$ cat config.mk
export PLATFORM = asap7
export DESIGN_NAME = ram_sync_param
export DESIGN_NICKNAME = d
export VERILOG_FILES = /design/src/rtl/ram_sync_param.sv
export SDC_FILE = /design/constraint.sdc
export NUM_CORES = 1
export LEC_CHECK = 0
export BUFFER_PORTS_ARGS = -buffer_cell BUFx2_ASAP7_75t_R
export CAP_MARGIN = 20
export CORE_UTILIZATION = 45
export CORNER = BC
export DETAILED_ROUTE_END_ITERATION = 7
export HOLD_SLACK_MARGIN = 6.0
export SYNTH_ARGS = -nofsm -noshare
export SYNTH_HDL_FRONTEND = slang
export SYNTH_SLANG_ARGS = --single-unit
$ cat constraint.sdc
# times in ps, capacitances in fF
create_clock -name clk -period 660 [get_ports clk]
set_clock_uncertainty 15 [all_clocks]
set_input_delay 33 -clock clk [delete_from_list [all_inputs] [get_ports clk]]
set_output_delay 33 -clock clk [all_outputs]
set_load 1 [all_outputs]
$ cat src/rtl/ram_sync_param.sv
// ram_sync_param: parametrised single-clock RAM.
// Port A is read/write with a per-bit write mask, port B is read-only with a
// selectable read-during-write result, and a clear sequencer zeroes the
// array after reset and on request. The array itself carries no reset.

module ram_sync_param #(
  parameter int DATA_W         = 4,
  parameter int ADDR_W         = 4,
  parameter int RDW_MODE       = 0,
  parameter int CLEAR_ON_RESET = 1
) (
  input  logic              clk,
  input  logic              reset_n,
  input  logic              csn,
  input  logic              rwn,
  input  logic [ADDR_W-1:0] addr,
  input  logic [DATA_W-1:0] datain,
  input  logic [DATA_W-1:0] wmask,
  output logic [DATA_W-1:0] dataout,
  output logic              dvalid_a,
  input  logic              ren_b,
  input  logic [ADDR_W-1:0] addr_b,
  output logic [DATA_W-1:0] dout_b,
  output logic              dvalid_b,
  input  logic              clr_req,
  output logic              busy
);

  localparam int DEPTH = 2 ** ADDR_W;
  localparam logic [ADDR_W-1:0] CNT_LAST = {ADDR_W{1'b1}};

  typedef enum logic [0:0] {
    ST_CLEAR = 1'b0,
    ST_READY = 1'b1
  } state_t;

  localparam state_t RESET_STATE = (CLEAR_ON_RESET != 0) ? ST_CLEAR : ST_READY;

  // Masked merge of new write data into an existing word.
  function automatic logic [DATA_W-1:0] merge_word(
    input logic [DATA_W-1:0] old_w,
    input logic [DATA_W-1:0] new_w,
    input logic [DATA_W-1:0] mask
  );
    return (old_w & ~mask) | (new_w & mask);
  endfunction

  logic [DATA_W-1:0] mem [DEPTH];

  state_t            state_q, state_d;
  logic [ADDR_W-1:0] cnt_q, cnt_d;
  logic [DATA_W-1:0] dataout_q, dataout_d;
  logic [DATA_W-1:0] dout_b_q, dout_b_d;
  logic              dvalid_a_q, dvalid_a_d;
  logic              dvalid_b_q, dvalid_b_d;

  logic              accept_s;
  logic              wr_en_s;
  logic              rd_a_s;
  logic              rd_b_s;
  logic              collide_s;
  logic [DATA_W-1:0] wr_word_s;
  logic [DATA_W-1:0] rd_b_word_s;

  // Access qualification: only in READY, and clr_req takes priority over any access.
  always_comb begin
    accept_s    = (state_q == ST_READY) && !clr_req;
    wr_en_s     = accept_s && !csn && !rwn;
    rd_a_s      = accept_s && !csn && rwn;
    rd_b_s      = accept_s && ren_b;
    wr_word_s   = merge_word(mem[addr], datain, wmask);
    collide_s   = wr_en_s && (addr == addr_b);
    if ((RDW_MODE != 0) && collide_s) begin
      rd_b_word_s = wr_word_s;
    end else begin
      rd_b_word_s = mem[addr_b];
    end
  end

  // Next-state logic for the clear sequencer FSM and its address counter.
  always_comb begin
    state_d = state_q;
    cnt_d   = cnt_q;
    case (state_q)
      ST_CLEAR: begin
        cnt_d = cnt_q + ADDR_W'(1'b1);
        if (cnt_q == CNT_LAST) begin
          state_d = ST_READY;
        end else begin
          state_d = ST_CLEAR;
        end
      end
      ST_READY: begin
        if (clr_req) begin
          state_d = ST_CLEAR;
          cnt_d   = '0;
        end else begin
          state_d = ST_READY;
        end
      end
      default: begin
        state_d = ST_CLEAR;
        cnt_d   = '0;
      end
    endcase
  end

  // Next values of the read-data and valid registers; data holds when no read is accepted.
  always_comb begin
    dataout_d  = dataout_q;
    dout_b_d   = dout_b_q;
    dvalid_a_d = rd_a_s;
    dvalid_b_d = rd_b_s;
    if (rd_a_s) begin
      dataout_d = mem[addr];
    end else begin
      dataout_d = dataout_q;
    end
    if (rd_b_s) begin
      dout_b_d = rd_b_word_s;
    end else begin
      dout_b_d = dout_b_q;
    end
  end

  // FSM, clear counter and output registers with asynchronous reset.
  always_ff @(posedge clk or negedge reset_n) begin
    if (!reset_n) begin
      state_q    <= RESET_STATE;
      cnt_q      <= '0;
      dataout_q  <= '0;
      dout_b_q   <= '0;
      dvalid_a_q <= 1'b0;
      dvalid_b_q <= 1'b0;
    end else begin
      state_q    <= state_d;
      cnt_q      <= cnt_d;
      dataout_q  <= dataout_d;
      dout_b_q   <= dout_b_d;
      dvalid_a_q <= dvalid_a_d;
      dvalid_b_q <= dvalid_b_d;
    end
  end

  // Array write port: the clear sequencer owns it in CLEAR, port A in READY.
  always_ff @(posedge clk) begin
    if (state_q == ST_CLEAR) begin
      mem[cnt_q] <= '0;
    end else if (wr_en_s) begin
      mem[addr] <= wr_word_s;
    end
  end

  assign dataout  = dataout_q;
  assign dout_b   = dout_b_q;
  assign dvalid_a = dvalid_a_q;
  assign dvalid_b = dvalid_b_q;
  assign busy     = (state_q == ST_CLEAR);

endmodule

==> impl_metrics.py, run 1 <==
metrics = {
    "synth": {
        "synth_simple_gate_area_share_pct": 17.35,
        "synth_compound_area_share_pct": 39.32,
        "seq_area_frac_synth_pct": 31.53,
        "synth-seq-cells": 79,
        "syn_area_per_cell_um2": 0.1254,
        "synthCells": 616,
        "synth.distinct_cells": 34,
        "yosys.area.top_type_share_pct": 24.16,
        "synth_xor_area_share_pct": 0.4153,
        "ys_warn_count": 1,
        "yosys-top-cells-area": "DFFHQNx1, AO21x1, OA31x2",
        "synth.largest_area_cell": "DFFHQNx1",
        "synth_adder_area_share_pct": 0,
        "synth_comb_area_leader": "compound AO/OA/AOI/OAI gates",
        "syn-cell-area_um2": 77.23,
    },
    "cells_and_area": {
        "areaGrowthSynthToFinish_pct": 4.833,
        "nFillCells": 899,
        "final_nets": 657,
        "antenna_cells": 0,
        "utilization_pct": 47.80,
        "drive_above_1_share_pct": 34.06,
        "final_cells": 736,
    },
    "pwr": {
        "p_int_mw": 0.7366,
        "power_switching_mw": 0.4220,
        "sw_frac_of_total_pct": 36.42,
        "ir_drop_mv": 2.957,
        "leakagePower_nw": 43.23,
        "p_comb_share_pct": 52.1,
        "power_frac_seq_pct": 37.3,
        "clkPwrFrac_pct": 10.6,
        "powerDensity_nw_per_um2": 14310,
    },
    "placed_design": {
        "pre_cts_slack_ps": 243.5,
        "dp_cells": 709,
        "port_buffers": 32,
        "place_hpwl_um": 1272,
        "routabilityCongestion": 0.5930,
    },
    "worst_setup_path": {
        "reg2reg_from": "state_q",
        "cp.arrival_ps": 399,
        "critical_path_class": "flop to flop",
        "critPathTopFamily": "simple AND/OR/NAND/NOR gates",
        "startpoint": "state_q",
        "critPathRequiredTime_ps": 685,
        "crit_path_max_incr_delay_ps": 100,
        "cp_num_buf_inv": 0,
        "start_kind": "flop",
        "crit_chain": "NOR2x1, AND2x2, AOI211x1, NAND2x1, OA31x2",
        "end_kind": "flop",
        "cp_slowest_cell": "AOI211x1",
        "path_max_fanout": 20,
    },
    "sta": {
        "fin_hold_ws_ps": 10.85,
        "setup_violations": 0,
        "rsz0062_at_grt": "no",
        "relSlewSlack_pct": 33.29,
        "drv_slew": 0,
        "hold_violations": 0,
        "period_needed_ps": 373.5,
        "period_share_pct": 56.60,
        "setup_slack_ps": 286.5,
        "fmax_mhz": 2677,
        "worst_pin_slew_ps": 213.5,
        "fin_tns_setup_ps": 0,
    },
    "grt": {
        "grt_pass1_wl_um": 2780,
        "grt_pass1_vias": 5094,
        "globalRouteOverflowTotal": 0,
        "grt_usage_pct": 9.850,
        "grt_max_degree": 65,
    },
    "floorplan": {
        "die_w_um": 15.10,
        "ioPinCount": 33,
        "start_util_pct": 45.60,
        "dieHeight_um": 15.10,
        "rows": 48,
        "die_area_um2": 228.0,
        "coreArea_um2": 169.4,
    },
    "cts": {
        "htreeDepth": 3,
        "post_cts_resized": 0,
        "cts_tree": "built",
        "cts_setup_buffers": 0,
        "clk_latency_ps": 49,
        "clkSlewWorstSetupHoldPaths_ps": 19,
        "clock_sinks": 79,
        "clockBufferDepth": 2,
        "cts-root-buf": "BUFx4",
        "numCtsBuffers": 9,
    },
    "outcome": {
        "outcome": "completed",
    },
    "detailed_routing": {
        "wl_m4_um": 128,
        "wl_per_cell_um": 2.465,
        "first_pass_iters": 4,
        "vias_per_cell": 7.698,
        "drtAntennaViolNets": 0,
        "wl_m3_um": 900,
        "m2_length_um": 751,
        "drcViolationCount": 0,
        "wirelength_um": 1814,
        "drtIter0Drc": 133,
        "routed-via-count": 5666,
        "top_layer_used": "M5",
    },
    "min_path": {
        "hp-start": "ren_b",
        "holdCritPathClass": "input port to flop",
    },
    "flow_run": {
        "max_cap_viol_count": 0,
    },
}
state kept, by name, indices dropped and copies added, names as in the netlist:
name and cells:
mem 64, dataout 4, cnt_q 4, state_q 1, dvalid_b 1, dout_b 4
dvalid_a 1
synth_stat cells:
master and instances:
BUFx12f 2, AND2x2 29, DFFASRHQNx1 15, OA21x2 37
AND4x2 1, TIEHIx1 1, AND4x1 5, DFFHQNx1 64
AO21x1 98, BUFx3 20, OR4x1 1, AOI221x1 13
OR3x4 3, OR5x1 1, BUFx6f 5, AO221x1 4
NAND2x1 62, OR2x2 3, AOI22x1 7, OR4x2 1
XNOR2x2 2, OR3x1 22, AOI211x1 1, OAI21x1 3
AO32x1 5, OR2x4 1, BUFx2 23, AOI21x1 1
NOR2x1 4, AND3x1 8, INVx1 93, NAND2x2 5
OA31x2 36, OA211x2 40
cell type report:
cell class              instances  area, µm²  share of cell area, %
well taps                      96      2.799                  3.458
flip-flops and latches         79      24.35                  30.07
clock buffers                  14      1.575                  1.945
clock inverters                 2     0.1458                 0.1801
repair buffers                 44      3.281                  4.052
tie cells                      15     0.6561                 0.8104
inverters                      93      4.068                  5.024
multi-input cells             393      44.09                  54.46
path summary, 6_finish.rpt:
check	depth (start not counted)	slack (ps)	to
min in group asynchronous	5	17	dout_b[2]
setup / recovery	5	286	mem[4][0]
setup reg to reg	5	286	mem[4][0]
hold reg to reg	2	34	dataout[2]
hold / removal	4	11	dvalid_b
max in group asynchronous	5	599	dataout[1]
tightest hold or removal path, stage by stage:
cell	delay, ps
BUFx2	11
BUFx2	16
NAND2x1	19
INVx1	8
logic make-up (layout without fill, tap and decap cells):
family,Yosys count,in the layout
AOI/OAI and AO/OA,245,245
xor gates and xnor gates,2,2
buffers and inverters,143,153
DFF,79,79
other,1,15
and+or+nand+nor,146,146
routing by layer:
metal,GRT usage [%],up-vias
M3,20.07,278
M5,2.579,0
M6,0,0
M7,0,-
M1,-,2155
M4,1.542,28
M2,23.46,3205
cell usage in the layout (no fill, tap or decap), types with 8 or more instances in the layout:
cell / count
BUFx2: 44
TIEHIx1: 15
AND3x1: 8
AND2x2: 29
OA21x2: 37
NAND2x1: 62
AO21x1: 98
DFFASRHQNx1: 15
INVx1: 93
OA31x2: 36
OA211x2: 40
BUFx4: 9
AOI221x1: 13
DFFHQNx1: 64
OR3x1: 22
power groups by stage:
| stage | Sequential (mW) | Clock, mW | Combinational, mW |
|---|---|---|---|
| floorplan | 0.422 | 0 | 0.567 |
| CTS | 0.433 | 0.122 | 0.601 |
| detailed placement | 0.440 | 0 | 0.599 |
| finish | 0.432 | 0.123 | 0.604 |
| global placement | 0.440 | 0 | 0.588 |
| global route | 0.439 | 0.128 | 0.629 |
through the flow:
stage	total power, mW	cell area, µm²
global placement	1.028	78.29
floorplan	0.9898	77.84
finish	1.159	80.96
global route	1.196	80.96
CTS	1.157	80.89
detailed placement	1.039	78.44
timing repair:
item,CTS,global route
endpoints found under the setup margin,0,0
endpoints found under the hold margin,26,4
hold buffers,10,1
Power figures use the tool's default switching activity.
==> inputs of run 2 (changes only) <==
Settings changed: PLACE_DENSITY set to 0.66.
Clock period 660 ps to 340 ps, I/O delays scaled along.
==> run 2 against run 1 <==
Compared with the run above:
- worst setup slack worse by 220 ps
- global-route usage shrank 0.12 points
- cell count grew 2.4%
- flip-flop and latch count is the same
- largest cell class unchanged
- die area is the same
- routed wire length fell by 0.17%
- largest power group unchanged
- critical path type unchanged
- via count up 0.92%
==> impl_metrics.py, run 2 (same netlist as run 1, synthesis figures left out) <==
metrics = {
    "detailed_routing": {
        "drtAntennaViolNets": 0,
        "first_pass_iters": 4,
        "drcViolationCount": 0,
        "wl_m3_um": 906,
        "m2_length_um": 691,
        "wirelength_um": 1811,
        "drtIter0Drc": 181,
        "wl_per_cell_um": 2.402,
        "wl_m4_um": 169,
        "vias_per_cell": 7.584,
        "routed-via-count": 5718,
    },
    "placed_design": {
        "port_buffers": 32,
        "place_hpwl_um": 1296,
        "pre_cts_slack_ps": 66.77,
        "routabilityCongestion": 0.5929,
    },
    "cells_and_area": {
        "layout_common_cells": "AO21x1, INVx1, DFFHQNx1",
        "areaGrowthSynthToFinish_pct": 7.004,
        "final_nets": 675,
        "final_common_cell": "AO21x1",
        "antenna_cells": 0,
        "largest-register": "mem",
        "drive_above_1_share_pct": 35.87,
        "largest_reg_flops": 64,
    },
    "grt": {
        "grt_usage_pct": 9.727,
        "m2_usage_pct": 22.00,
        "grt_max_degree": 35,
        "grt_pass1_wl_um": 2737,
        "grt_use_m4_pct": 1.819,
        "grt_pass1_vias": 5136,
        "globalRouteOverflowTotal": 0,
        "grt_use_m3_pct": 20.36,
        "busiest_layer": "M2",
    },
    "worst_setup_path": {
        "cp_num_buf_inv": 0,
        "path_depth": 5,
        "start_kind": "flop",
        "end_kind": "flop",
        "critPathRequiredTime_ps": 366,
        "cp_slowest_cell": "AND4x1",
        "cp.arrival_ps": 295,
        "crit_chain": "OR4x2, OR2x2, AND4x1, NAND2x1, OA21x2",
        "critical_path_class": "flop to flop",
        "critPathTopFamily": "simple AND/OR/NAND/NOR gates",
        "path_max_fanout": 20,
        "rr_worst_depth": 5,
        "crit_path_max_incr_delay_ps": 50,
    },
    "outcome": {
        "outcome": "completed",
    },
    "sta": {
        "period_needed_ps": 269.4,
        "setup_slack_ps": 70.62,
        "hold_violations": 0,
        "fin_tns_setup_ps": 0,
        "rsz0062_at_grt": "no",
        "period_share_pct": 79.23,
        "fmax_mhz": 3712,
        "worst_pin_slew_ps": 130.7,
        "setup_violations": 0,
        "drv_slew": 0,
        "relSlewSlack_pct": 59.17,
    },
    "cts": {
        "clock_sinks": 79,
        "post_cts_resized": 0,
        "clkSlewWorstSetupHoldPaths_ps": 20,
        "cts-root-buf": "BUFx4",
        "cts_tree": "built",
        "clk_latency_ps": 49,
        "htreeDepth": 3,
        "clockBufferDepth": 2,
        "numCtsBuffers": 9,
    },
    "floorplan": {
        "rows": 48,
        "dieHeight_um": 15.10,
        "ioPinCount": 33,
        "die_area_um2": 228.0,
        "start_util_pct": 45.60,
        "die_w_um": 15.10,
        "coreArea_um2": 169.4,
    },
    "pwr": {
        "leakagePower_nw": 44.80,
        "powerDensity_nw_per_um2": 27520,
        "ir_drop_mv": 5.367,
    },
    "flow_run": {
        "max_cap_viol_count": 0,
    },
    "min_path": {
        "hold_path_depth": 5,
        "holdCritPathClass": "input port to flop",
    },
}
-- run 2: changes by cell type in the layout (fill, tap and decap cells not counted), moves of 2 or more --
cell    previous run  this run
BUFx2             44        53
BUFx3              0         7
BUFx4f             3         0
INVx4              0         2
-- run 2: stage by stage --
stage               power [mW]  hold slack [ps]  area (µm²)  cells  util [%]
finish                   2.274            9.633       82.64    754     48.79
global route             2.345            7.725       82.64    754     48.79
floorplan                1.921           -14.90       77.84    630         -
CTS                      2.273            7.723       82.64    754     48.79
global placement         1.999            6.875       79.05    716     46.68
detailed placement       2.023            7.536       79.26    717     46.80
-- run 2: final timing paths --
path	start	end	slack (ps)
max	state_q	mem[9][3]	71
min	ren_b	dout_b[2]	10
max reg2reg	state_q	mem[9][3]	71
min reg2reg	dataout[2]	dataout[2]	35
max in group asynchronous	reset_n	cnt_q[3]	284
min in group asynchronous	reset_n	dout_b[0]	13
-- run 2: repair_timing --
item	CTS	global route
hold buffers	21	0
endpoints found under the hold margin	30	0
setup buffers	0	0
-- run 2: layer usage --
metal  part of all wire [%]  vias up
M7                        0        -
M6                        0        0
M5                      2.4        0
M4                      9.3       36
M3                       50      316
M2                       38     3175
M1                        -     2191
-- run 2: cell type report --
class	count	area [µm²]
Fill cell	890	86.72
Multi-Input combinational cell	393	44.09
Sequential cell	79	24.35
Timing Repair Buffer	62	4.826
Inverter	93	4.068
Tap cell	96	2.799
Clock buffer	10	1.356
Tie cell	15	0.6561
Clock inverter	6	0.4957
-- run 2: worst reg2reg max path: cells and delay by family (launching register included) --
kind	cells	stage delay [ps]
and+or+nand+nor	4	178
DFF	1	46
AOI/OAI and AO/OA	1	22
-- run 2: power by group --
part	switching, mW	total, mW	internal, mW	leakage (nW)
registers	0.142	0.827	0.685	11.5
clock network	0.138	0.251	0.113	1.50
logic	0.551	1.20	0.645	31.8
total	0.831	2.27	1.44	44.8
==> inputs of run 3 (changes only) <==
Settings changed: ABC_AREA set to 1, PLACE_DENSITY 0.66 to not set.
Clock period 340 ps to 260 ps, I/O delays scaled along.
==> run 3 against run 2 <==
Compared with the run above:
- first-iteration DRC count is 30% lower
- worst setup slack worse by 61 ps
- non-clock buffer count is 55 higher
- routed wire length is 0.72% lower
- synthesized cell count is 3.7% higher
- via count is 1.3% higher
- cell count is 11% higher
- power is 31% higher
- combinational power is 31% higher
- critical endpoint is now mem[5][1]
- core utilization is 3.2 points higher
- area after synthesis is 0.21% higher
- cell area is 6.6% higher
==> impl_metrics.py, run 3 <==
metrics = {
    "cts": {
        "numCtsBuffers": 9,
        "cts-root-buf": "BUFx4",
        "post_cts_resized": 0,
        "htreeDepth": 3,
        "cts_tree": "built",
        "clock_sinks": 79,
        "clk_latency_ps": 48,
        "clockBufferDepth": 2,
        "clkSlewWorstSetupHoldPaths_ps": 19,
    },
    "detailed_routing": {
        "wl_m4_um": 144,
        "routed-via-count": 5794,
        "first_pass_iters": 4,
        "drtAntennaViolNets": 0,
        "drtIter0Drc": 126,
        "top_layer_used": "M5",
        "wl_per_cell_um": 2.146,
        "wl_m3_um": 896,
        "vias_per_cell": 6.914,
        "drcViolationCount": 0,
        "wirelength_um": 1798,
        "m2_length_um": 728,
    },
    "cells_and_area": {
        "drive_above_1_share_pct": 24.66,
        "layout_common_cells": "AOI21x1, INVx1, BUFx2",
        "areaGrowthSynthToFinish_pct": 13.83,
        "largest_reg_flops": 64,
        "final_nets": 759,
        "final_common_cell": "AOI21x1",
        "largest-register": "mem",
        "nFillCells": 929,
        "antenna_cells": 0,
    },
    "synth": {
        "ys_warn_count": 1,
        "synth.largest_area_cell": "AOI21x1",
        "synth_comb_area_leader": "compound AO/OA/AOI/OAI gates",
        "yosys.area.top_type_share_pct": 27.13,
        "synth-seq-cells": 79,
        "synth_adder_area_share_pct": 0,
        "seq_area_frac_synth_pct": 31.46,
        "synthTopCellsByCount": "AOI21x1, INVx1, AO21x1, DFFHQNx1, NOR2x1",
        "yosys-top-cells-area": "AOI21x1, DFFHQNx1, AO21x1",
        "synth.distinct_cells": 27,
        "yosysMostFrequentCell": "AOI21x1",
        "async_reset_ff_share_pct": 18.99,
        "synth_simple_gate_area_share_pct": 14.92,
        "synthCells": 639,
        "syn_area_per_cell_um2": 0.1211,
        "syn-cell-area_um2": 77.39,
        "synth_compound_area_share_pct": 42.20,
        "synth_xor_area_share_pct": 0,
        "synth_flop_cell": "DFFHQNx1",
    },
    "worst_setup_path": {
        "end_kind": "flop",
        "reg2reg_to": "mem[5][1]",
        "crit_chain": "NOR2x2, NAND3x2, BUFx3, NOR2x1, OAI21x1, NOR2x1, BUFx6f, AND2x4, AOI21x1, BUFx2",
        "reg2reg_from": "state_q",
        "start_kind": "flop",
        "cp_common_cell": "NOR2x1",
        "r2r_slack_ps": 10,
        "crit_path_max_incr_delay_ps": 50,
        "cp.arrival_ps": 279,
        "setup.worst_path.end": "mem[5][1]",
        "startpoint": "state_q",
        "path_max_fanout": 15,
        "critical_path_class": "flop to flop",
        "rr_worst_depth": 10,
        "critPathRequiredTime_ps": 288,
        "cp_slowest_cell": "DFFASRHQNx1",
    },
    "floorplan": {
        "ioPinCount": 33,
        "die_w_um": 15.11,
        "dieHeight_um": 15.11,
        "die_area_um2": 228.4,
        "rows": 48,
        "coreArea_um2": 169.4,
        "start_util_pct": 45.70,
    },
    "sta": {
        "setup_violations": 0,
        "period_needed_ps": 250.2,
        "fin_tns_setup_ps": 0,
        "period_share_pct": 96.21,
        "rsz0062_at_grt": "no",
        "fmax_mhz": 3998,
        "relSlewSlack_pct": 65.39,
        "worst_pin_slew_ps": 110.7,
        "drv_slew": 0,
        "setup_slack_ps": 9.847,
        "hold_violations": 0,
    },
    "flow_run": {
        "max_cap_viol_count": 0,
    },
    "placed_design": {
        "place_hpwl_um": 1300,
        "port_buffers": 32,
        "routabilityCongestion": 0.5891,
        "pre_cts_slack_ps": 13.70,
    },
    "pwr": {
        "ir_drop_mv": 7.556,
        "powerDensity_nw_per_um2": 33720,
        "leakagePower_nw": 46.56,
    },
    "grt": {
        "grt_pass1_wl_um": 2832,
        "globalRouteOverflowTotal": 0,
        "grt_max_degree": 35,
        "grt_pass1_vias": 5304,
        "grt_usage_pct": 9.984,
    },
    "outcome": {
        "outcome": "completed",
    },
    "min_path": {
        "holdCritPathClass": "input port to asynchronous set/reset pin",
    },
}
==> run 3: cell families (layout without fill, tap and decap cells) <==
kind of cell	after synthesis	after routing
other	1	15
buffers and inverters	144	233
AOI/OAI and AO/OA	298	298
DFF	79	79
and+or+nand+nor	117	117
==> run 3: final cells by class <==
| cell class | count | area (µm²) | share of cell area [%] |
|---|---|---|---|
| clock inverter | 2 | 0.1458 | 0.1655 |
| clock buffer | 14 | 1.750 | 1.986 |
| tap | 96 | 2.799 | 3.178 |
| timing repair buffer | 117 | 9.696 | 11.01 |
| multi-input combinational | 415 | 44.21 | 50.18 |
| tie | 15 | 0.6561 | 0.7448 |
| sequential | 79 | 24.35 | 27.64 |
| inverter | 100 | 4.491 | 5.098 |
==> run 3: critical path, delay by kind of cell (launching register included) <==
kind / cells / cell delay, ps
flip-flops: 1 / 50
buffers and inverters: 3 / 60
AO/OA/AOI/OAI: 2 / 27
AND/OR/NAND/NOR: 5 / 88
==> run 3: power breakdown <==
part           total, mW  leakage [nW]  internal (mW)  switching, mW
Combinational       1.57          33.5          0.621          0.951
Clock              0.335          1.52          0.169          0.165
Sequential          1.06          11.6          0.885          0.179
==> run 3: timing repair <==
item,in CTS,in global routing
endpoints found under the hold margin,94,0
hold buffers,49,0
setup buffers,0,0
==> run 3: worst min path at each step <==
stage / start / to / slack, ps / cells after the start
floorplan: reset_n / cnt_q[0] / -19 / 0
detailed placement: reset_n / cnt_q[1] / 4 / 1
global route: reset_n / cnt_q[1] / 7 / 6
CTS: reset_n / cnt_q[1] / 7 / 6
global placement: reset_n / cnt_q[2] / 4 / 1
finish: reset_n / cnt_q[2] / 10 / 6
==> run 3: layer usage <==
| layer | vias up | track usage (%) |
|---|---|---|
| M7 | - | 0 |
| M2 | 3225 | 23.73 |
| M4 | 24 | 1.871 |
| M1 | 2269 | - |
| M6 | 0 | 0 |
| M5 | 0 | 2.417 |
| M3 | 276 | 20.27 |
==> run 3: metrics by stage <==
step	power [mW]	instance area [µm²]	cells	hold slack [ps]	util [%]
after global placement	2.599	82.62	773	3.635	48.79
after detailed placement	2.614	82.62	773	3.773	48.79
after global routing	3.080	88.09	838	7.346	52.01
final	2.970	88.09	838	9.648	52.01
after CTS	2.972	88.09	838	6.762	52.01
after floorplan	2.401	78.00	653	-18.90	-
